===== src/rtl/sdram_word_bridge_pkg.sv =====
// sdram_word_bridge_pkg: shared state encoding, default error word and halfword helpers for the SDRAM word bridge
package sdram_word_bridge_pkg;
  typedef enum logic [2:0] {IDLE, RD_ISS, RD_WAIT, WR_ISS, WR_WAIT, DONE} state_t;
  localparam logic [31:0] ERR_DATA_DEF = 32'hDEAD_BEEF;
  localparam logic H_LO = 1'b0;
  localparam logic H_HI = 1'b1;
  // a fully strobed half is written directly, a partial one needs a read first
  function automatic state_t half_op(input logic [1:0] s);
    return s == 2'b11 ? WR_ISS : RD_ISS;
  endfunction
endpackage


===== src/rtl/sdram_word_bridge_if.sv =====
// sdram_word_bridge_if: PicoRV32 native bus (valid/sel/addr/wdata/wstrb in, ready/rdata back); master = CPU, slave = bridge
interface sdram_word_bridge_if;
  logic        mem_valid;
  logic        mem_sel;
  logic [31:0] mem_addr;
  logic [31:0] mem_wdata;
  logic [3:0]  mem_wstrb;
  logic        mem_ready;
  logic [31:0] mem_rdata;
  modport master (output mem_valid, mem_sel, mem_addr, mem_wdata, mem_wstrb, input mem_ready, mem_rdata);
  modport slave (input mem_valid, mem_sel, mem_addr, mem_wdata, mem_wstrb, output mem_ready, mem_rdata);
endinterface


===== src/rtl/sdram_word_bridge_tmo.sv =====
// sdram_word_bridge_tmo: per-op cycle counter; clr restarts it, run counts, expired flags the TIMEOUT-th cycle (TIMEOUT=0 never expires)
module sdram_word_bridge_tmo #(
  parameter int TIMEOUT = 1024
) (
  input  logic clk,
  input  logic reset_n,
  input  logic clr,
  input  logic run,
  output logic expired
);
  localparam int W = TIMEOUT > 1 ? $clog2(TIMEOUT) : 1;
  logic [W-1:0] cnt_q, cnt_d;
  assign expired = TIMEOUT != 0 && run && cnt_q == W'(TIMEOUT - 1);
  always_comb cnt_d = clr ? '0 : run && !expired ? cnt_q + 1'b1 : cnt_q;
  always_ff @(posedge clk or negedge reset_n)
    if (!reset_n) cnt_q <= '0;
    else cnt_q <= cnt_d;
endmodule


===== src/rtl/sdram_word_bridge.sv =====
// sdram_word_bridge: splits 32-bit CPU accesses into low/high 16-bit controller ops, byte writes via read-modify-write
//   bus          CPU native bus (slave modport)
//   sd_*         sdram_controller host port: halfword addr, write data, rd/wr enable pulses, read data/strobe, busy
//   bridge_busy  high outside IDLE;  timeout_err  one-cycle pulse on an abandoned op
module sdram_word_bridge
  import sdram_word_bridge_pkg::*;
#(
  parameter int          HADDR_W  = 22,
  parameter int          TIMEOUT  = 1024,
  parameter logic [31:0] ERR_DATA = ERR_DATA_DEF
) (
  input  logic               clk,
  input  logic               reset_n,
  sdram_word_bridge_if.slave bus,
  output logic [HADDR_W-1:0] sd_wr_addr,
  output logic [15:0]        sd_wr_data,
  output logic               sd_wr_enable,
  output logic [HADDR_W-1:0] sd_rd_addr,
  output logic               sd_rd_enable,
  input  logic [15:0]        sd_rd_data,
  input  logic               sd_rd_ready,
  input  logic               sd_busy,
  output logic               bridge_busy,
  output logic               timeout_err
);
  state_t state_q, state_d;
  logic [HADDR_W-2:0] addr_q, addr_d;
  logic [31:0] wdata_q, wdata_d, rbuf_q, rbuf_d;
  logic [3:0] wstrb_q, wstrb_d;
  logic [15:0] wbuf_q, wbuf_d, wh;
  logic [1:0] hs;
  logic h_q, h_d, rd_en_q, rd_en_d, wr_en_q, wr_en_d, seen_q, seen_d, terr_q, terr_d;
  logic tmo_exp, tmo_clr, tmo_run, unused_addr;
  function automatic logic [15:0] merge_half(input logic [1:0] s, input logic [15:0] w, input logic [15:0] r);
    return {s[1] ? w[15:8] : r[15:8], s[0] ? w[7:0] : r[7:0]};
  endfunction
  assign hs = h_q ? wstrb_q[3:2] : wstrb_q[1:0];
  assign wh = h_q ? wdata_q[31:16] : wdata_q[15:0];
  assign tmo_run = state_q inside {RD_ISS, RD_WAIT, WR_ISS, WR_WAIT};
  assign tmo_clr = (state_d == RD_ISS || state_d == WR_ISS) && state_d != state_q;
  sdram_word_bridge_tmo #(.TIMEOUT(TIMEOUT)) u_tmo (
    .clk(clk), .reset_n(reset_n), .clr(tmo_clr), .run(tmo_run), .expired(tmo_exp)
  );
  always_comb begin
    state_d = state_q;
    addr_d  = addr_q;
    wdata_d = wdata_q;
    wstrb_d = wstrb_q;
    rbuf_d  = rbuf_q;
    wbuf_d  = wbuf_q;
    h_d     = h_q;
    seen_d  = seen_q;
    rd_en_d = 1'b0;
    wr_en_d = 1'b0;
    terr_d  = 1'b0;
    case (state_q)
      IDLE: if (bus.mem_valid && bus.mem_sel) begin
        addr_d  = bus.mem_addr[HADDR_W:2];
        wdata_d = bus.mem_wdata;
        wstrb_d = bus.mem_wstrb;
        // a write with no low strobes starts on the high half
        h_d     = bus.mem_wstrb[1:0] == 2'b00 && bus.mem_wstrb != 4'b0000 ? H_HI : H_LO;
        state_d = bus.mem_wstrb == 4'b0000 ? RD_ISS : half_op(h_d ? bus.mem_wstrb[3:2] : bus.mem_wstrb[1:0]);
      end
      RD_ISS: if (!sd_busy) begin
        rd_en_d = 1'b1;
        state_d = RD_WAIT;
      end
      RD_WAIT: if (sd_rd_ready) begin
        rbuf_d  = h_q ? {sd_rd_data, rbuf_q[15:0]} : {rbuf_q[31:16], sd_rd_data};
        wbuf_d  = merge_half(hs, wh, sd_rd_data);
        h_d     = wstrb_q == 4'b0000 ? H_HI : h_q;
        state_d = wstrb_q != 4'b0000 ? WR_ISS : h_q ? DONE : RD_ISS;
      end
      WR_ISS: if (!sd_busy) begin
        wr_en_d = 1'b1;
        seen_d  = 1'b0;
        wbuf_d  = hs == 2'b11 ? wh : wbuf_q;
        state_d = WR_WAIT;
      end
      WR_WAIT: begin
        // the write is only finished once busy has been observed and then released
        seen_d = seen_q | sd_busy;
        if (seen_q && !sd_busy) begin
          h_d     = H_HI;
          state_d = !h_q && wstrb_q[3:2] != 2'b00 ? half_op(wstrb_q[3:2]) : DONE;
        end
      end
      DONE: state_d = IDLE;
      default: state_d = IDLE;
    endcase
    // a completing op wins over a coincident expiry
    if (tmo_exp && state_d == state_q) begin
      state_d = DONE;
      terr_d  = 1'b1;
    end
  end
  always_ff @(posedge clk or negedge reset_n)
    if (!reset_n) begin
      state_q <= IDLE;
      addr_q  <= '0;
      wdata_q <= '0;
      wstrb_q <= '0;
      rbuf_q  <= '0;
      wbuf_q  <= '0;
      h_q     <= H_LO;
      seen_q  <= 1'b0;
      rd_en_q <= 1'b0;
      wr_en_q <= 1'b0;
      terr_q  <= 1'b0;
    end else begin
      state_q <= state_d;
      addr_q  <= addr_d;
      wdata_q <= wdata_d;
      wstrb_q <= wstrb_d;
      rbuf_q  <= rbuf_d;
      wbuf_q  <= wbuf_d;
      h_q     <= h_d;
      seen_q  <= seen_d;
      rd_en_q <= rd_en_d;
      wr_en_q <= wr_en_d;
      terr_q  <= terr_d;
    end
  assign sd_rd_addr    = {addr_q, h_q};
  assign sd_wr_addr    = {addr_q, h_q};
  assign sd_wr_data    = wbuf_q;
  assign sd_wr_enable  = wr_en_q;
  assign sd_rd_enable  = rd_en_q;
  assign bridge_busy   = state_q != IDLE;
  assign timeout_err   = terr_q;
  assign bus.mem_ready = state_q == DONE;
  assign bus.mem_rdata = state_q == DONE && wstrb_q == 4'b0000 ? (terr_q ? ERR_DATA : rbuf_q) : 32'h0;
  assign unused_addr   = ^{bus.mem_addr[31:HADDR_W+1], bus.mem_addr[1:0]};
endmodule


===== src/flat_wrapper.sv =====
// flat-port wrapper written by rule: the top's interface ports become plain ports
module sdram_word_bridge_flat import sdram_word_bridge_pkg::*;
#(
  parameter int          HADDR_W  = 22,
  parameter int          TIMEOUT  = 1024,
  parameter logic [31:0] ERR_DATA = ERR_DATA_DEF
)
  (clk, reset_n, sd_wr_addr, sd_wr_data, sd_wr_enable, sd_rd_addr, sd_rd_enable, sd_rd_data, sd_rd_ready, sd_busy, bridge_busy, timeout_err, bus_mem_valid, bus_mem_sel, bus_mem_addr, bus_mem_wdata, bus_mem_wstrb, bus_mem_ready, bus_mem_rdata);
  sdram_word_bridge_if bus_i ();
  input  logic clk;
  input  logic reset_n;
  output logic [HADDR_W-1:0] sd_wr_addr;
  output logic [15:0] sd_wr_data;
  output logic sd_wr_enable;
  output logic [HADDR_W-1:0] sd_rd_addr;
  output logic sd_rd_enable;
  input  logic [15:0] sd_rd_data;
  input  logic sd_rd_ready;
  input  logic sd_busy;
  output logic bridge_busy;
  output logic timeout_err;
  input wire logic [$bits(bus_i.mem_valid)-1:0] bus_mem_valid;
  input wire logic [$bits(bus_i.mem_sel)-1:0] bus_mem_sel;
  input wire logic [$bits(bus_i.mem_addr)-1:0] bus_mem_addr;
  input wire logic [$bits(bus_i.mem_wdata)-1:0] bus_mem_wdata;
  input wire logic [$bits(bus_i.mem_wstrb)-1:0] bus_mem_wstrb;
  output wire logic [$bits(bus_i.mem_ready)-1:0] bus_mem_ready;
  output wire logic [$bits(bus_i.mem_rdata)-1:0] bus_mem_rdata;
  assign bus_i.mem_valid = bus_mem_valid;
  assign bus_i.mem_sel = bus_mem_sel;
  assign bus_i.mem_addr = bus_mem_addr;
  assign bus_i.mem_wdata = bus_mem_wdata;
  assign bus_i.mem_wstrb = bus_mem_wstrb;
  assign bus_mem_ready = bus_i.mem_ready;
  assign bus_mem_rdata = bus_i.mem_rdata;
  sdram_word_bridge #(.HADDR_W(HADDR_W), .TIMEOUT(TIMEOUT), .ERR_DATA(ERR_DATA)) u_core (.clk(clk), .reset_n(reset_n), .bus(bus_i), .sd_wr_addr(sd_wr_addr), .sd_wr_data(sd_wr_data), .sd_wr_enable(sd_wr_enable), .sd_rd_addr(sd_rd_addr), .sd_rd_enable(sd_rd_enable), .sd_rd_data(sd_rd_data), .sd_rd_ready(sd_rd_ready), .sd_busy(sd_busy), .bridge_busy(bridge_busy), .timeout_err(timeout_err));
endmodule

===== config.mk =====
export PLATFORM = asap7
export DESIGN_NAME = sdram_word_bridge_flat
export DESIGN_NICKNAME = d
export VERILOG_FILES = /design/src/rtl/sdram_word_bridge_pkg.sv /design/src/rtl/sdram_word_bridge_if.sv /design/src/rtl/sdram_word_bridge_tmo.sv /design/src/rtl/sdram_word_bridge.sv /design/src/flat_wrapper.sv
export SDC_FILE = /design/constraint.sdc
export NUM_CORES = 1
export LEC_CHECK = 0
export ABC_AREA = 1
export BUFFER_PORTS_ARGS = -buffer_cell BUFx2_ASAP7_75t_R
export CORE_AREA = 1.2 1.2 19.1 19.3
export CORNER = WC
export CTS_CLUSTER_DIAMETER = 25
export DETAILED_ROUTE_END_ITERATION = 8
export DIE_AREA = 0 0 20.3 20.5
export GPL_ROUTABILITY_DRIVEN = 0
export GPL_TIMING_DRIVEN = 0
export PLACE_DENSITY_LB_ADDON = 0.15
export SYNTH_ARGS = -nofsm -noshare
export SYNTH_HDL_FRONTEND = slang
export SYNTH_SLANG_ARGS = --single-unit

===== constraint.sdc =====
# times in ps, capacitances in fF
create_clock -name clk -period 480 [get_ports clk]
set_clock_uncertainty 20 [all_clocks]
set_input_delay 96 -clock clk [delete_from_list [all_inputs] [get_ports clk]]
set_output_delay 96 -clock clk [all_outputs]
set_load 5 [all_outputs]

; ---- Word-level counts from Yosys, hierarchy flattened
; Index checks and enable logic that the tools add are counted.
[word_totals]
regBits = 123
latchBits = 0
mem_bits_rw = 0
mem_bits_ro = 0
output_inout_bits = 97
mem_count = 0
[op_classes]
add_sub_neg = 1
multipliers = 0
div = 0
n_lt_le_gt_ge = 0
eq_ne = 19
shifts = 0
muxes = 38
bitwise = 2
reduce_logical = 32
[op_table]
columns = operator, n
row1 = $mux 16, 4
row2 = $mux 32, 2
row3 = $pmux 16 s2, 1
row4 = $mux 3, 10
row5 = $mux 10, 2
row6 = $mux 8, 2
row7 = $pmux 3 s5, 1
row8 = $reduce_bool 4->1, 3
row9 = $add 10x1->10 const B, 1
row10 = $eq 10x10->1 const B, 1
row11 = $mux 1, 10
row12 = $ne 2x2->1 const B, 5
row13 = $eq 3x2->1 const B, 3
row14 = $logic_and 1x1->1, 9
row15 = $logic_not 4->1, 2
row16 = $mux 2, 4
row17 = $reduce_bool 2->1, 4
row18 = $eq 2x2->1 const B, 3
row19 = $eq 3x1->1 const B, 2
row20 = $eq 3x3->1 const B, 2
row21 = $reduce_and 3->1, 2
row22 = $reduce_bool 3->1, 2
row23 = $reduce_and 5->1, 1
row24 = $reduce_and 2->1, 2
row25 = 12 further kinds, 14

; ---- Logic depth before layout (Yosys ltp)
; Gate-level depths: netlist of the first run.
[logic_depth]
depth_word = 16
ltp_mapped = 12
mapped_depth_nobuf = 11

; ---- Modules after synthesis
; Synthesis of the first run repeated with hierarchy kept, for this count alone.
[unflattened]
hier_cells = 750
hier_area_um2 = 100.996
[by_module_without_submodules]
columns = module, instances, cells_per_inst, area_per_inst_um2, seq_area_each_um2
row1 = sdram_word_bridge, 1, 671, 90.396, 42.836
row2 = sdram_word_bridge_tmo, 1, 79, 10.600, 3.791

; ---- Worst setup path before layout of the first run
; OpenSTA, ideal clock, no wires.
[synth_path]
path_kind = register to output
startpoint = reg u_core.state_q[2]
endpoint = out bus_mem_rdata[14]
arrival_time_ps = 414.2
t_required_ps = 364.0
setup_slack_ps = -50.2
path_stages_with_launch = 7
n_path_buf = 2
path_cell_list = DFFASRHQNx1 -> BUFx6f -> INVx1 -> AND3x1 -> AND2x2 -> BUFx2 -> AND3x1
[synth_via]
elab_chain_cells = 3
[synth_rtl]
columns = element, line_no
row1 = from (decl), sdram_word_bridge.sv:26  ; state_t state_q, state_d;
row2 = from (signal assigned), sdram_word_bridge.sv:112  ; state_q <= state_d;
row3 = $eq 3x3->1, n/a
row4 = net bus_mem_ready, flat_wrapper.sv:27  ; output wire logic [$bits(bus_i.mem_ready)-1:0] bus_mem_ready;
row5 = $logic_and 1x1->1, sdram_word_bridge.sv:132  ; assign bus.mem_rdata = state_q == DONE && wstrb_q == 4'b0000 ? (terr_q ? ERR_DATA : rbuf_q) : 32'h0;
row6 = $mux 32, sdram_word_bridge.sv:132
row7 = to (decl), flat_wrapper.sv:28  ; output wire logic [$bits(bus_i.mem_rdata)-1:0] bus_mem_rdata;
; The timed path passes the listed nets, and every way through them passes these cells.

; ---- Final worst setup path of the first run
[layout_path]
startpoint = reg u_core.state_q[2]
endpoint = out bus_mem_rdata[22]
[layout_via]
elab_chain_cells = 3
[layout_rtl]
columns = element, line_no
row1 = $eq 3x3->1, sdram_word_bridge.sv:132
row2 = $logic_and 1x1->1, sdram_word_bridge.sv:132
row3 = $mux 32, sdram_word_bridge.sv:132
; No other way between the ends.

==> out/metrics.cfg, run 1 <==
[outcome]
status=finished, violations left
violations=setup timing

[worst_setup_path]
reg2reg_to=u_core.u_tmo.cnt_q[2]
r2r-start=u_core.state_q[2]
critical_path.max_stage_delay_ps=94
critPathKind=flop to output pin
cp-end-kind=output pin
rr_worst_depth=12
crit_chain=BUFx6f, INVx6, AND3x4, AND2x4, BUFx6f, AND3x2, BUFx6f
worstPathArrival_ps=457
critPathTopFamily=simple AND/OR/NAND/NOR gates
startpoint=u_core.state_q[2]
cp_max_fo=6
critPathLaunchType=flop
crit_buf_inv=4
slowest_stage=DFFASRHQNx1
r2r_slack_ps=-40
path_common_cell=BUFx6f
worstPathRequired_ps=364

[grt]
grt_max_degree=54
grt_pass1_wl_um=3690
grt_overflow=0
use_m3_pct=13.4
use_m2_pct=17.0
busiest_layer=M2
grt.m4_usage_pct=2.86
grt_pass1_vias=7037
grt_use_total_pct=7.12

[yosys]
yosys.cell_types.count=29
yosys.area.top_type_share_pct=49.2
ys_seq_elements=123
synthCells=702
yosysMostFrequentCell=AO21x1
synthArstFlopShare_pct=100
synth_seq_area_share_pct=49.2
syn_area_um2=94.7
syn_area_per_cell_um2=0.135
synth_top_cell_by_area=DFFASRHQNx1
synthFlopType=DFFASRHQNx1
synthTopCellsByArea=DFFASRHQNx1, AO21x1, NOR2x1, INVx1, BUFx2
yosysWarnings=1
netlist_top_cells_count=AO21x1, NOR2x1, DFFASRHQNx1, INVx1, BUFx2

[power]
power_frac_comb_pct=53.6
power.internal_mw=0.909
p_seq_share_pct=29.4
vdd.ir_drop.worst_uv=2700
power_density_nw_per_um2=11100
p_leak_nw=1650
p_sw_share_pct=40.2
power.net_switching_mw=0.612
pwr-share-clk_pct=17.0

[worst_hold_path]
whs_path_depth=3
hp-class=input port to flop
whs_endpoint=u_core.addr_q[14]
hold_path_startpoint=bus_mem_addr[16]

[place]
dp_hpwl_um=1830
dp_slack_ps=-51.4
portBuffers=174
placed_area_um2=118

[cts]
clock-root-buffer=BUFx4
clock_latency_ps=125
cts_tree=built
path_clk_slew_ps=24
cts_buffers=17
cts.sinks=123
ctsHtreeMaxLevel=4
cts.path.max_buffers=2

[routing]
vias_per_cell=5.84
post-route-drc-count=0
detail-route-antenna-nets=0
wl_m4_um=197
wl_m3_um=1140
dr_total_vias=7408
first_pass_iters=3
first_iter_violations=143
wirelength_um=2490
wl_m2_um=1090
wl_per_cell_um=1.96

[timing]
tightest_slew_ps=152
fin_ws_ps=-93.0
timing.final.crit_share_pct=119
hold_violations=0
maxSlewViolCount=0
fin_crit_ps=573
max_clock_freq_mhz=1750
setup_viol=91
rsz0062_at_grt=yes
slew-limit-headroom_pct=52.7

[final_layout]
area_growth_pct=44.9
nNetsFinal=1213
antennaDiodeCount=0
drive_gt1_share_pct=42.1
nFillCells=1762
finish.utilization_pct=43.2
final_area_um2=137

[floorplan]
initial_core_util_pct=29.8
core_um2=318
fp-row-count=66
pin_count=187
die_y_um=20.5
die_w_um=20.3
die_area_um2=416

[job]
maxCapViolations=0

cell families (layout without fill, tap and decap cells):
kind of cell | after synthesis | in the layout | share of synthesized area, %
AND/OR/NAND/NOR | 221 | 221 | 21.9
AO/OA/AOI/OAI | 184 | 184 | 18.0
buffers and inverters | 167 | 479 | 9.81
flip-flops | 123 | 123 | 49.2
XOR/XNOR | 6 | 6 | 1.02
other | 1 | 123 | 0.0462
area by class of cell:
class	instances	area [µm²]	area share [%]
multi-input cells	411	40.3	29.4
well taps	132	3.85	2.81
inverters	108	4.99	3.63
clock buffers	21	4.18	3.05
tie cells	123	5.38	3.92
clock inverters	11	0.991	0.723
flip-flops and latches	123	46.6	34.0
plain buffers	58	5.90	4.30
repair buffers	281	25.0	18.2
metal layers:
| layer | share of wire [%] | vias to the layer above |
|---|---|---|
| M7 | 0 | - |
| M6 | 0 | 0 |
| M5 | 2.5 | 0 |
| M4 | 7.9 | 70 |
| M3 | 46 | 341 |
| M2 | 44 | 4113 |
| M1 | - | 2884 |
layout by cell type (no fill, tap or decap), drive strengths merged:
| cell | instances |
|---|---|
| AND3 | 17 |
| AOI211 | 1 |
| OAI21 | 6 |
| OR2 | 1 |
| NAND3 | 5 |
| INV | 119 |
| OA21 | 28 |
| NOR3 | 3 |
| XOR2 | 4 |
| DFFASRHQN | 123 |
| OR3 | 2 |
| TIEHI | 123 |
| NOR2 | 145 |
| AOI21 | 4 |
| NAND2 | 23 |
| OR4 | 1 |
| BUF | 360 |
| AO31 | 1 |
| AND5 | 1 |
| AO21 | 144 |
| AND2 | 23 |
| XNOR2 | 2 |
how the worst max path moves through the flow:
| stage | endpoint | slack, ps | depth (start not counted) |
|---|---|---|---|
| 3_3_place_gp | bus_mem_rdata[22] | -50 | 6 |
| 2_1_floorplan | bus_mem_rdata[14] | -5 | 5 |
| 5_1_grt | bus_mem_rdata[22] | -109 | 7 |
| 4_1_cts | bus_mem_rdata[14] | -96 | 7 |
| 3_5_place_dp | bus_mem_rdata[14] | -51 | 6 |
| 6_report | bus_mem_rdata[22] | -93 | 7 |
worst min-delay path: stages:
cell and delay (ps):
BUFx2 23, BUFx2 26, AO21x1 30
registers in the layout, indices dropped and copies added (netlist names):
| signal | flops |
|---|---|
| u_core.seen_q | 1 |
| u_core.h_q | 1 |
| u_core.addr_q | 21 |
| u_core.state_q | 3 |
| u_core.u_tmo.cnt_q | 10 |
| u_core.wdata_q | 32 |
| u_core.sd_wr_enable | 1 |
| u_core.sd_rd_enable | 1 |
| u_core.sd_wr_data | 16 |
| u_core.wstrb_q | 4 |
| u_core.rbuf_q | 32 |
| u_core.timeout_err | 1 |
power by group through the flow:
| stage | clock network [mW] | logic (mW) | registers (mW) |
|---|---|---|---|
| 2_1_floorplan | 0 | 0.573 | 0.447 |
| 3_3_place_gp | 0 | 0.709 | 0.457 |
| 3_5_place_dp | 0 | 0.714 | 0.455 |
| 4_1_cts | 0.263 | 0.767 | 0.448 |
| 5_1_grt | 0.271 | 0.856 | 0.455 |
| 6_report | 0.259 | 0.817 | 0.447 |
metrics by stage:
step | std cells | hold WS [ps] | power, mW | setup TNS, ps
final | 1268 | 6.78 | 1.52 | -3814
after global routing | 1268 | 0.280 | 1.58 | -5031
after CTS | 1240 | 2.46 | 1.48 | -3296
after detailed placement | 1132 | 79.0 | 1.17 | -2260
after global placement | 1130 | 77.8 | 1.17 | -6761
after floorplan | 824 | 47.8 | 1.02 | -30.9
repair_timing:
| item | CTS | global route |
|---|---|---|
| setup buffers | 15 | 20 |
| gates resized for setup | 156 | 70 |
| endpoints found under the hold margin | 78 | 0 |
| endpoints found under the setup margin | 112 | 117 |
| pin swaps | 9 | 17 |
| gates cloned | 1 | 9 |
| hold buffers | 60 | 0 |
No activity file was read; power rests on OpenSTA's default activity.
==> run 2, diff against run 1 <==
--- a/config.mk
+++ b/config.mk
@@ -7,14 +7,16 @@
 export LEC_CHECK = 0
 export ABC_AREA = 1
 export BUFFER_PORTS_ARGS = -buffer_cell BUFx2_ASAP7_75t_R
-export CORE_AREA = 1.2 1.2 19.1 19.3
+export CORE_AREA = 1.2 1.2 19.7 19.9
 export CORNER = WC
 export CTS_CLUSTER_DIAMETER = 25
 export DETAILED_ROUTE_END_ITERATION = 8
-export DIE_AREA = 0 0 20.3 20.5
+export DIE_AREA = 0 0 20.9 21.1
 export GPL_ROUTABILITY_DRIVEN = 0
 export GPL_TIMING_DRIVEN = 0
 export PLACE_DENSITY_LB_ADDON = 0.15
 export SYNTH_ARGS = -nofsm -noshare
 export SYNTH_HDL_FRONTEND = slang
+export SYNTH_HIERARCHICAL = 1
+export SYNTH_MINIMUM_KEEP_SIZE = 0
 export SYNTH_SLANG_ARGS = --single-unit
==> out/metrics.cfg, run 2 <==
[outcome]
status=finished, violations left
violations=setup timing

[yosys]
synthTopCellsByArea=DFFASRHQNx1, NOR2x1, AO21x1, INVx1, NAND2x1
synthFlopType=DFFASRHQNx1
syn_area_um2=101  ; +6.7%
synthCells=750  ; +6.8%
yosys.area.top_type_share_pct=46.2  ; -3.1 points
yosysWarnings=34  ; +33
synth_comb_area_leader=simple AND/OR/NAND/NOR gates
synth_xor_area_share_pct=0.794  ; -0.22 points
synth_top_cell_by_area=DFFASRHQNx1
netlist_top_cells_count=NOR2x1, AO21x1, DFFASRHQNx1, INVx1, NAND2x1
synth_seq_area_share_pct=46.2  ; -3.1 points
synth-compound-area-share_pct=18.9  ; +0.87 points
synthArstFlopShare_pct=100  ; unchanged
yosys.cell_types.count=31  ; +6.9%
ys_seq_elements=123  ; unchanged
synth-adder-area-share_pct=0  ; unchanged
syn_area_per_cell_um2=0.135  ; -0.16%
synthSimpleGateAreaFrac_pct=22.8  ; +0.91 points
yosysMostFrequentCell=NOR2x1

[routing]
post-route-drc-count=0  ; unchanged
wirelength_um=2640  ; +6.4%
first_pass_iters=3  ; unchanged
wl_m2_um=1180  ; +8.2%
first_iter_violations=99  ; -31%
detail-route-antenna-nets=0  ; unchanged
wl_per_cell_um=1.98  ; +0.79%
wl_m3_um=1200  ; +5.2%
dr_total_vias=7685  ; +3.7%
vias_per_cell=5.74  ; -1.7%
wl_m4_um=215  ; +9.1%

[cts]
ctsHtreeMaxLevel=4  ; unchanged
clock_latency_ps=124  ; about the same
clock-root-buffer=BUFx4
cts.path.max_buffers=2  ; unchanged
cts_buffers=17  ; unchanged
cts.sinks=123  ; unchanged
path_clk_slew_ps=24  ; about the same
cts_tree=built

[place]
dp_hpwl_um=1980  ; +8.0%
portBuffers=174  ; unchanged
dp_slack_ps=-61.3  ; -9.84 ps

[worst_setup_path]
r2r_slack_ps=-69  ; -29 ps
crit_chain=BUFx12, INVx8, AND3x4, AND2x4, BUFx6f, AND3x1, BUFx3
critical_path.max_stage_delay_ps=92  ; -2 ps
worstPathRequired_ps=364  ; about the same
cp-end-kind=output pin
cp_max_fo=6  ; unchanged
r2r-start=u_core/state_q[0]
rr_worst_depth=13  ; +1
reg2reg_to=u_core/u_tmo/cnt_q[2]
worstPathArrival_ps=459  ; +2 ps
slowest_stage=DFFASRHQNx1
critPathKind=flop to output pin
critPathLaunchType=flop

[grt]
grt_use_total_pct=7.08  ; -0.032 points
grt_overflow=0  ; unchanged
grt_pass1_wl_um=3910  ; +6.2%
grt_max_degree=52  ; -3.7%
grt_pass1_vias=7148  ; +1.6%

[final_layout]
drive_gt1_share_pct=40.8  ; -1.2 points
antennaDiodeCount=0  ; unchanged
finish.utilization_pct=43.0  ; -0.24 points
nNetsFinal=1279  ; +5.4%
multi_input_comb_area_um2=44.1  ; +9.4%
nFillCells=1821  ; +3.3%
seq_area_um2=46.6  ; unchanged
final_common_cell=BUFx2
layout_common_cells=BUFx2, NOR2x1, AO21x1
reg_top3=u_core/rbuf_q x32, u_core/wdata_q x32, u_core/addr_q x21
area_growth_pct=43.8

[timing]
rsz0062_at_grt=yes
timing.final.crit_share_pct=120  ; +0.37 points
fin_ws_ps=-94.7  ; -1.76 ps
hold_violations=0  ; unchanged
maxSlewViolCount=0  ; unchanged
tightest_slew_ps=147  ; -4.94 ps
max_clock_freq_mhz=1740  ; -0.31%
slew-limit-headroom_pct=54.2  ; +1.5 points
setup_viol=133  ; +46%
fin_crit_ps=575  ; +1.76 ps

[floorplan]
fp-row-count=68  ; +3.0%
pin_count=187  ; unchanged
die_w_um=20.9  ; +3.0%
die_y_um=21.1  ; +2.9%
initial_core_util_pct=29.9  ; +0.057 points
die_area_um2=441  ; +6.0%
core_um2=338  ; +6.5%

[power]
p_leak_nw=1770  ; +7.4%
power_density_nw_per_um2=11300  ; +1.9%
vdd.ir_drop.worst_uv=3290  ; +22%

[worst_hold_path]
whs_path_depth=3  ; unchanged
hold_path_startpoint=bus_mem_addr[12]
hp-class=input port to flop
whs_endpoint=u_core/addr_q[10]

[job]
maxCapViolations=0  ; unchanged

==> run 2: changes by cell type in the layout (fill, tap and decap cells not counted), sizes merged, moves of 2 or more <==
| cell | delta |
|---|---|
| OAI21 | +20 |
| AND3 | -3 |
| XNOR2 | -2 |
| NAND3 | +8 |
| AO21 | -19 |
| INV | +13 |
| AOI22 | +2 |
| BUF | +22 |
| AOI21 | +10 |
| NAND2 | +25 |
| NOR2 | -12 |
==> run 2: power breakdown <==
part | leakage [nW] | internal [mW] | total, mW | switching, mW
registers | 279 | 0.390 | 0.453 | 0.0631
logic | 1400 | 0.430 | 0.942 | 0.510
clock network | 96.7 | 0.140 | 0.248 | 0.108
total | 1770 | 0.960 | 1.64 | 0.681
==> run 2: through the flow <==
| stage | total power, mW | std cells | instance area, µm² | hold WS (ps) | TNS, ps |
|---|---|---|---|---|---|
| floorplan | 1.13 | 871 | 107 | 47.8 | -52.5 |
| global placement | 1.29 | 1181 | 123 | 69.6 | -5892 |
| detailed placement | 1.29 | 1183 | 124 | 72.6 | -919 |
| CTS | 1.59 | 1295 | 139 | 1.37 | -4053 |
| global route | 1.71 | 1338 | 145 | 0.0165 | -6899 |
| finish | 1.64 | 1338 | 145 | 7.87 | -4267 |
==> run 2: cell families (layout without fill, tap and decap cells) <==
kind of cell / count (synthesis) / count (layout)
other: 2 / 123
AO/OA/AOI/OAI: 197 / 197
flip-flops: 123 / 123
AND/OR/NAND/NOR: 240 / 240
buffers and inverters: 183 / 514
XOR/XNOR: 5 / 5
==> run 2: final cells by class <==
type                       instances  area share (%)
inverter                         120            3.88
multi-input combinational        442            30.3
tap                              136            2.73
buffer                            61            5.44
tie                              123            3.70
clock inverter                    12           0.743
sequential                       123            32.1
timing repair buffer             301            18.4
clock buffer                      20            2.65
==> run 2: critical path, delay by kind of cell, from the launching register on <==
kind	cells	cell delay (ps)
buf+inv	4	128
simple gates	3	111
flops	1	92
==> run 2: worst max path at each step <==
stage                       from                    end  slack, ps  cells after the start
2_1_floorplan  u_core/state_q[0]  u_core/u_tmo/cnt_q[2]        -20                     11
3_3_place_gp   u_core/state_q[2]  u_core/u_tmo/cnt_q[2]        -59                     13
3_5_place_dp   u_core/state_q[2]  u_core/u_tmo/cnt_q[2]        -61                     13
4_1_cts        u_core/state_q[0]      bus_mem_rdata[22]       -101                      7
5_1_grt        u_core/state_q[0]      bus_mem_rdata[20]       -116                      7
6_report       u_core/state_q[0]      bus_mem_rdata[20]        -95                      7
==> run 2: metal layers <==
layer / share of wire [%] / vias to the layer above / GRT usage (%)
M7: 0 / - / 0
M6: 0 / 0 / 0
M5: 2.0 / 0 / 1.44
M4: 8.1 / 64 / 3.06
M3: 45 / 331 / 12.8
M2: 45 / 4228 / 17.6
M1: - / 3062 / -
==> run 2: what timing repair did <==
| action | CTS | global route |
|---|---|---|
| gates resized for setup | 147 | 86 |
| pin swaps | 5 | 4 |
| setup buffers | 20 | 20 |
| endpoints found under the hold margin | 78 | 25 |
| hold buffers | 59 | 17 |
| setup endpoints to repair | 49 | 154 |
| cloned | 1 | 8 |
==> run 3, diff against run 2 <==
--- a/config.mk
+++ b/config.mk
@@ -7,11 +7,11 @@
 export LEC_CHECK = 0
 export ABC_AREA = 1
 export BUFFER_PORTS_ARGS = -buffer_cell BUFx2_ASAP7_75t_R
-export CORE_AREA = 1.2 1.2 19.7 19.9
+export CORE_AREA = 1.2 1.2 25 15.8
 export CORNER = WC
 export CTS_CLUSTER_DIAMETER = 25
 export DETAILED_ROUTE_END_ITERATION = 8
-export DIE_AREA = 0 0 20.9 21.1
+export DIE_AREA = 0 0 26.2 17
 export GPL_ROUTABILITY_DRIVEN = 0
 export GPL_TIMING_DRIVEN = 0
 export PLACE_DENSITY_LB_ADDON = 0.15
==> out/metrics.cfg, run 3 (synthesized netlist as in run 2, its figures left out) <==
[outcome]
status=finished, violations left
violations=setup timing

[timing]
hold_ws_ps=4.11  ; -3.76 ps
rsz0062_at_grt=yes
setup_viol=103  ; -23%
hold_violations=0  ; unchanged
setup-tns-final_ps=-3643  ; +624 ps
max_clock_freq_mhz=1770  ; +2.0%
fin_crit_ps=564  ; -11.0 ps
slew-limit-headroom_pct=42.0  ; -12 points
maxSlewViolCount=0  ; unchanged
fin_ws_ps=-83.7  ; +11.0 ps
tightest_slew_ps=186  ; +39.0 ps
timing.final.crit_share_pct=117  ; -2.3 points

[floorplan]
core_um2=339  ; +0.34%
die_w_um=26.2  ; +25%
die_y_um=17  ; -19%
initial_core_util_pct=29.8  ; -0.10 points
fp-row-count=53  ; -22%
pin_count=187  ; unchanged
die_area_um2=445  ; +1.0%

[routing]
wl_m2_um=1270  ; +7.9%
wl_m3_um=1170  ; -2.6%
first_iter_violations=147  ; +48%
first_pass_iters=3  ; unchanged
wl_m4_um=221  ; +2.8%
dr_total_vias=7971  ; +3.7%
vias_per_cell=6.04  ; +5.1%
wirelength_um=2780  ; +5.3%
wl_per_cell_um=2.11  ; +6.7%
post-route-drc-count=0  ; unchanged
detail-route-antenna-nets=0  ; unchanged

[final_layout]
final_common_cell=BUFx2
nNetsFinal=1292  ; +1.0%
nFillCells=1794  ; -1.5%
layout_common_cells=BUFx2, AO21x1, DFFASRHQNx1, TIEHIx1, NOR2x1
reg_top3=u_core/rbuf_q x32, u_core/wdata_q x32, u_core/addr_q x21
area_growth_pct=48.3
antennaDiodeCount=0  ; unchanged
drive_gt1_share_pct=42.4  ; +1.6 points
finish.utilization_pct=44.2  ; +1.2 points

[cts]
cts_buffers=17  ; unchanged
cts.path.max_buffers=2  ; unchanged
ctsHtreeMaxLevel=4  ; unchanged
path_clk_slew_ps=18  ; -6 ps
clock_latency_ps=115  ; -9 ps
cts.sinks=123  ; unchanged
clock-root-buffer=BUFx8
cts_tree=built

[place]
dp_slack_ps=-63.9  ; -2.64 ps
dp_hpwl_um=2040  ; +3.1%
portBuffers=174  ; unchanged

[worst_setup_path]
rr_worst_depth=13  ; unchanged
cp_max_fo=7  ; +1
critPathLaunchType=flop
critical_path.max_stage_delay_ps=101  ; +9 ps
worstPathRequired_ps=364  ; about the same
crit_chain=INVx1, NOR3x1, AND2x4, BUFx3, OA21x2, BUFx3
cp-end-kind=output pin
critPathKind=flop to output pin
path_common_cell=BUFx3
worstPathArrival_ps=448  ; -11 ps
slowest_stage=DFFASRHQNx1

[grt]
grt_max_degree=35  ; -33%
grt_pass1_wl_um=4020  ; +2.7%
grt_use_total_pct=7.45  ; +0.37 points
grt_overflow=0  ; unchanged
grt_pass1_vias=7304  ; +2.2%

[power]
p_leak_nw=1930  ; +8.6%
finalPower_mw=1.80  ; +9.5%
power_density_nw_per_um2=12000  ; +6.2%
vdd.ir_drop.worst_uv=2720  ; -17%

[worst_hold_path]
hp-class=input port to flop
whs_path_depth=2  ; -1

[job]
maxCapViolations=0  ; unchanged

run 3: cell types whose count changed in the layout (fill, tap and decap cells not counted), moves of 5 or more:
cell and delta:
BUFx2 -5, INVx4 -5, BUFx12f +9, NOR2x1 -13, BUFx3 +10, BUFx10 -16, NOR2x2 +13, BUFx4f +5
BUFx16f +19
run 3: worst paths after layout:
kind                                  startpoint                     to  slack, ps
hold reg to reg            u_core/u_tmo/cnt_q[2]  u_core/u_tmo/cnt_q[2]         73
min in group asynchronous                reset_n       u_core/addr_q[8]         22
max in group asynchronous                reset_n      u_core/rbuf_q[13]        272
setup / recovery               u_core/wstrb_q[1]      bus_mem_rdata[12]        -84
hold / removal                  bus_mem_wstrb[0]      u_core/wstrb_q[0]          4
setup reg to reg               u_core/state_q[0]  u_core/u_tmo/cnt_q[2]        -73
run 3: worst max-delay path: cells and delay by family, from the launching register on:
family,cells,cell delay [ps]
AO/OA/AOI/OAI,1,27
buffers and inverters,3,107
flip-flops,1,101
AND/OR/NAND/NOR,2,97
run 3: area by class of cell:
class | count | area [µm²] | area share, %
inverters | 120 | 5.69 | 3.80
plain buffers | 62 | 8.37 | 5.59
well taps | 106 | 3.09 | 2.06
tie cells | 123 | 5.38 | 3.59
clock inverters | 5 | 0.394 | 0.263
flip-flops and latches | 123 | 46.6 | 31.1
repair buffers | 313 | 29.1 | 19.4
multi-input cells | 442 | 44.8 | 29.9
clock buffers | 26 | 6.43 | 4.29
run 3: what timing repair did:
action / CTS / global route
endpoints found under the setup margin: 49 / 142
pin swaps: 15 / 19
endpoints found under the hold margin: 82 / 0
hold buffers: 58 / 0
setup buffers: 28 / 36
cloned: 2 / 14
gates resized for setup: 140 / 128
run 3: per-layer routing:
metal / vias up / GRT usage, % / share of wire (%)
M1: 3087 / - / -
M7: - / 0 / 0
M6: 0 / 0 / 0
M2: 4350 / 19.1 / 46
M3: 403 / 12.4 / 42
M5: 0 / 2.53 / 4.5
M4: 131 / 2.90 / 7.9
run 3: where the power goes:
group | switching [mW] | leakage, nW | internal [mW]
logic | 0.534 | 1500 | 0.474
clock network | 0.112 | 142 | 0.222
registers | 0.0639 | 279 | 0.391
total | 0.710 | 1930 | 1.09
run 3: metrics by stage:
step           cell area, µm²  std cells
5_1_grt                   150       1320
4_1_cts                   141       1273
6_report                  150       1320
3_3_place_gp              122       1151
3_5_place_dp              123       1154
2_1_floorplan             107        871
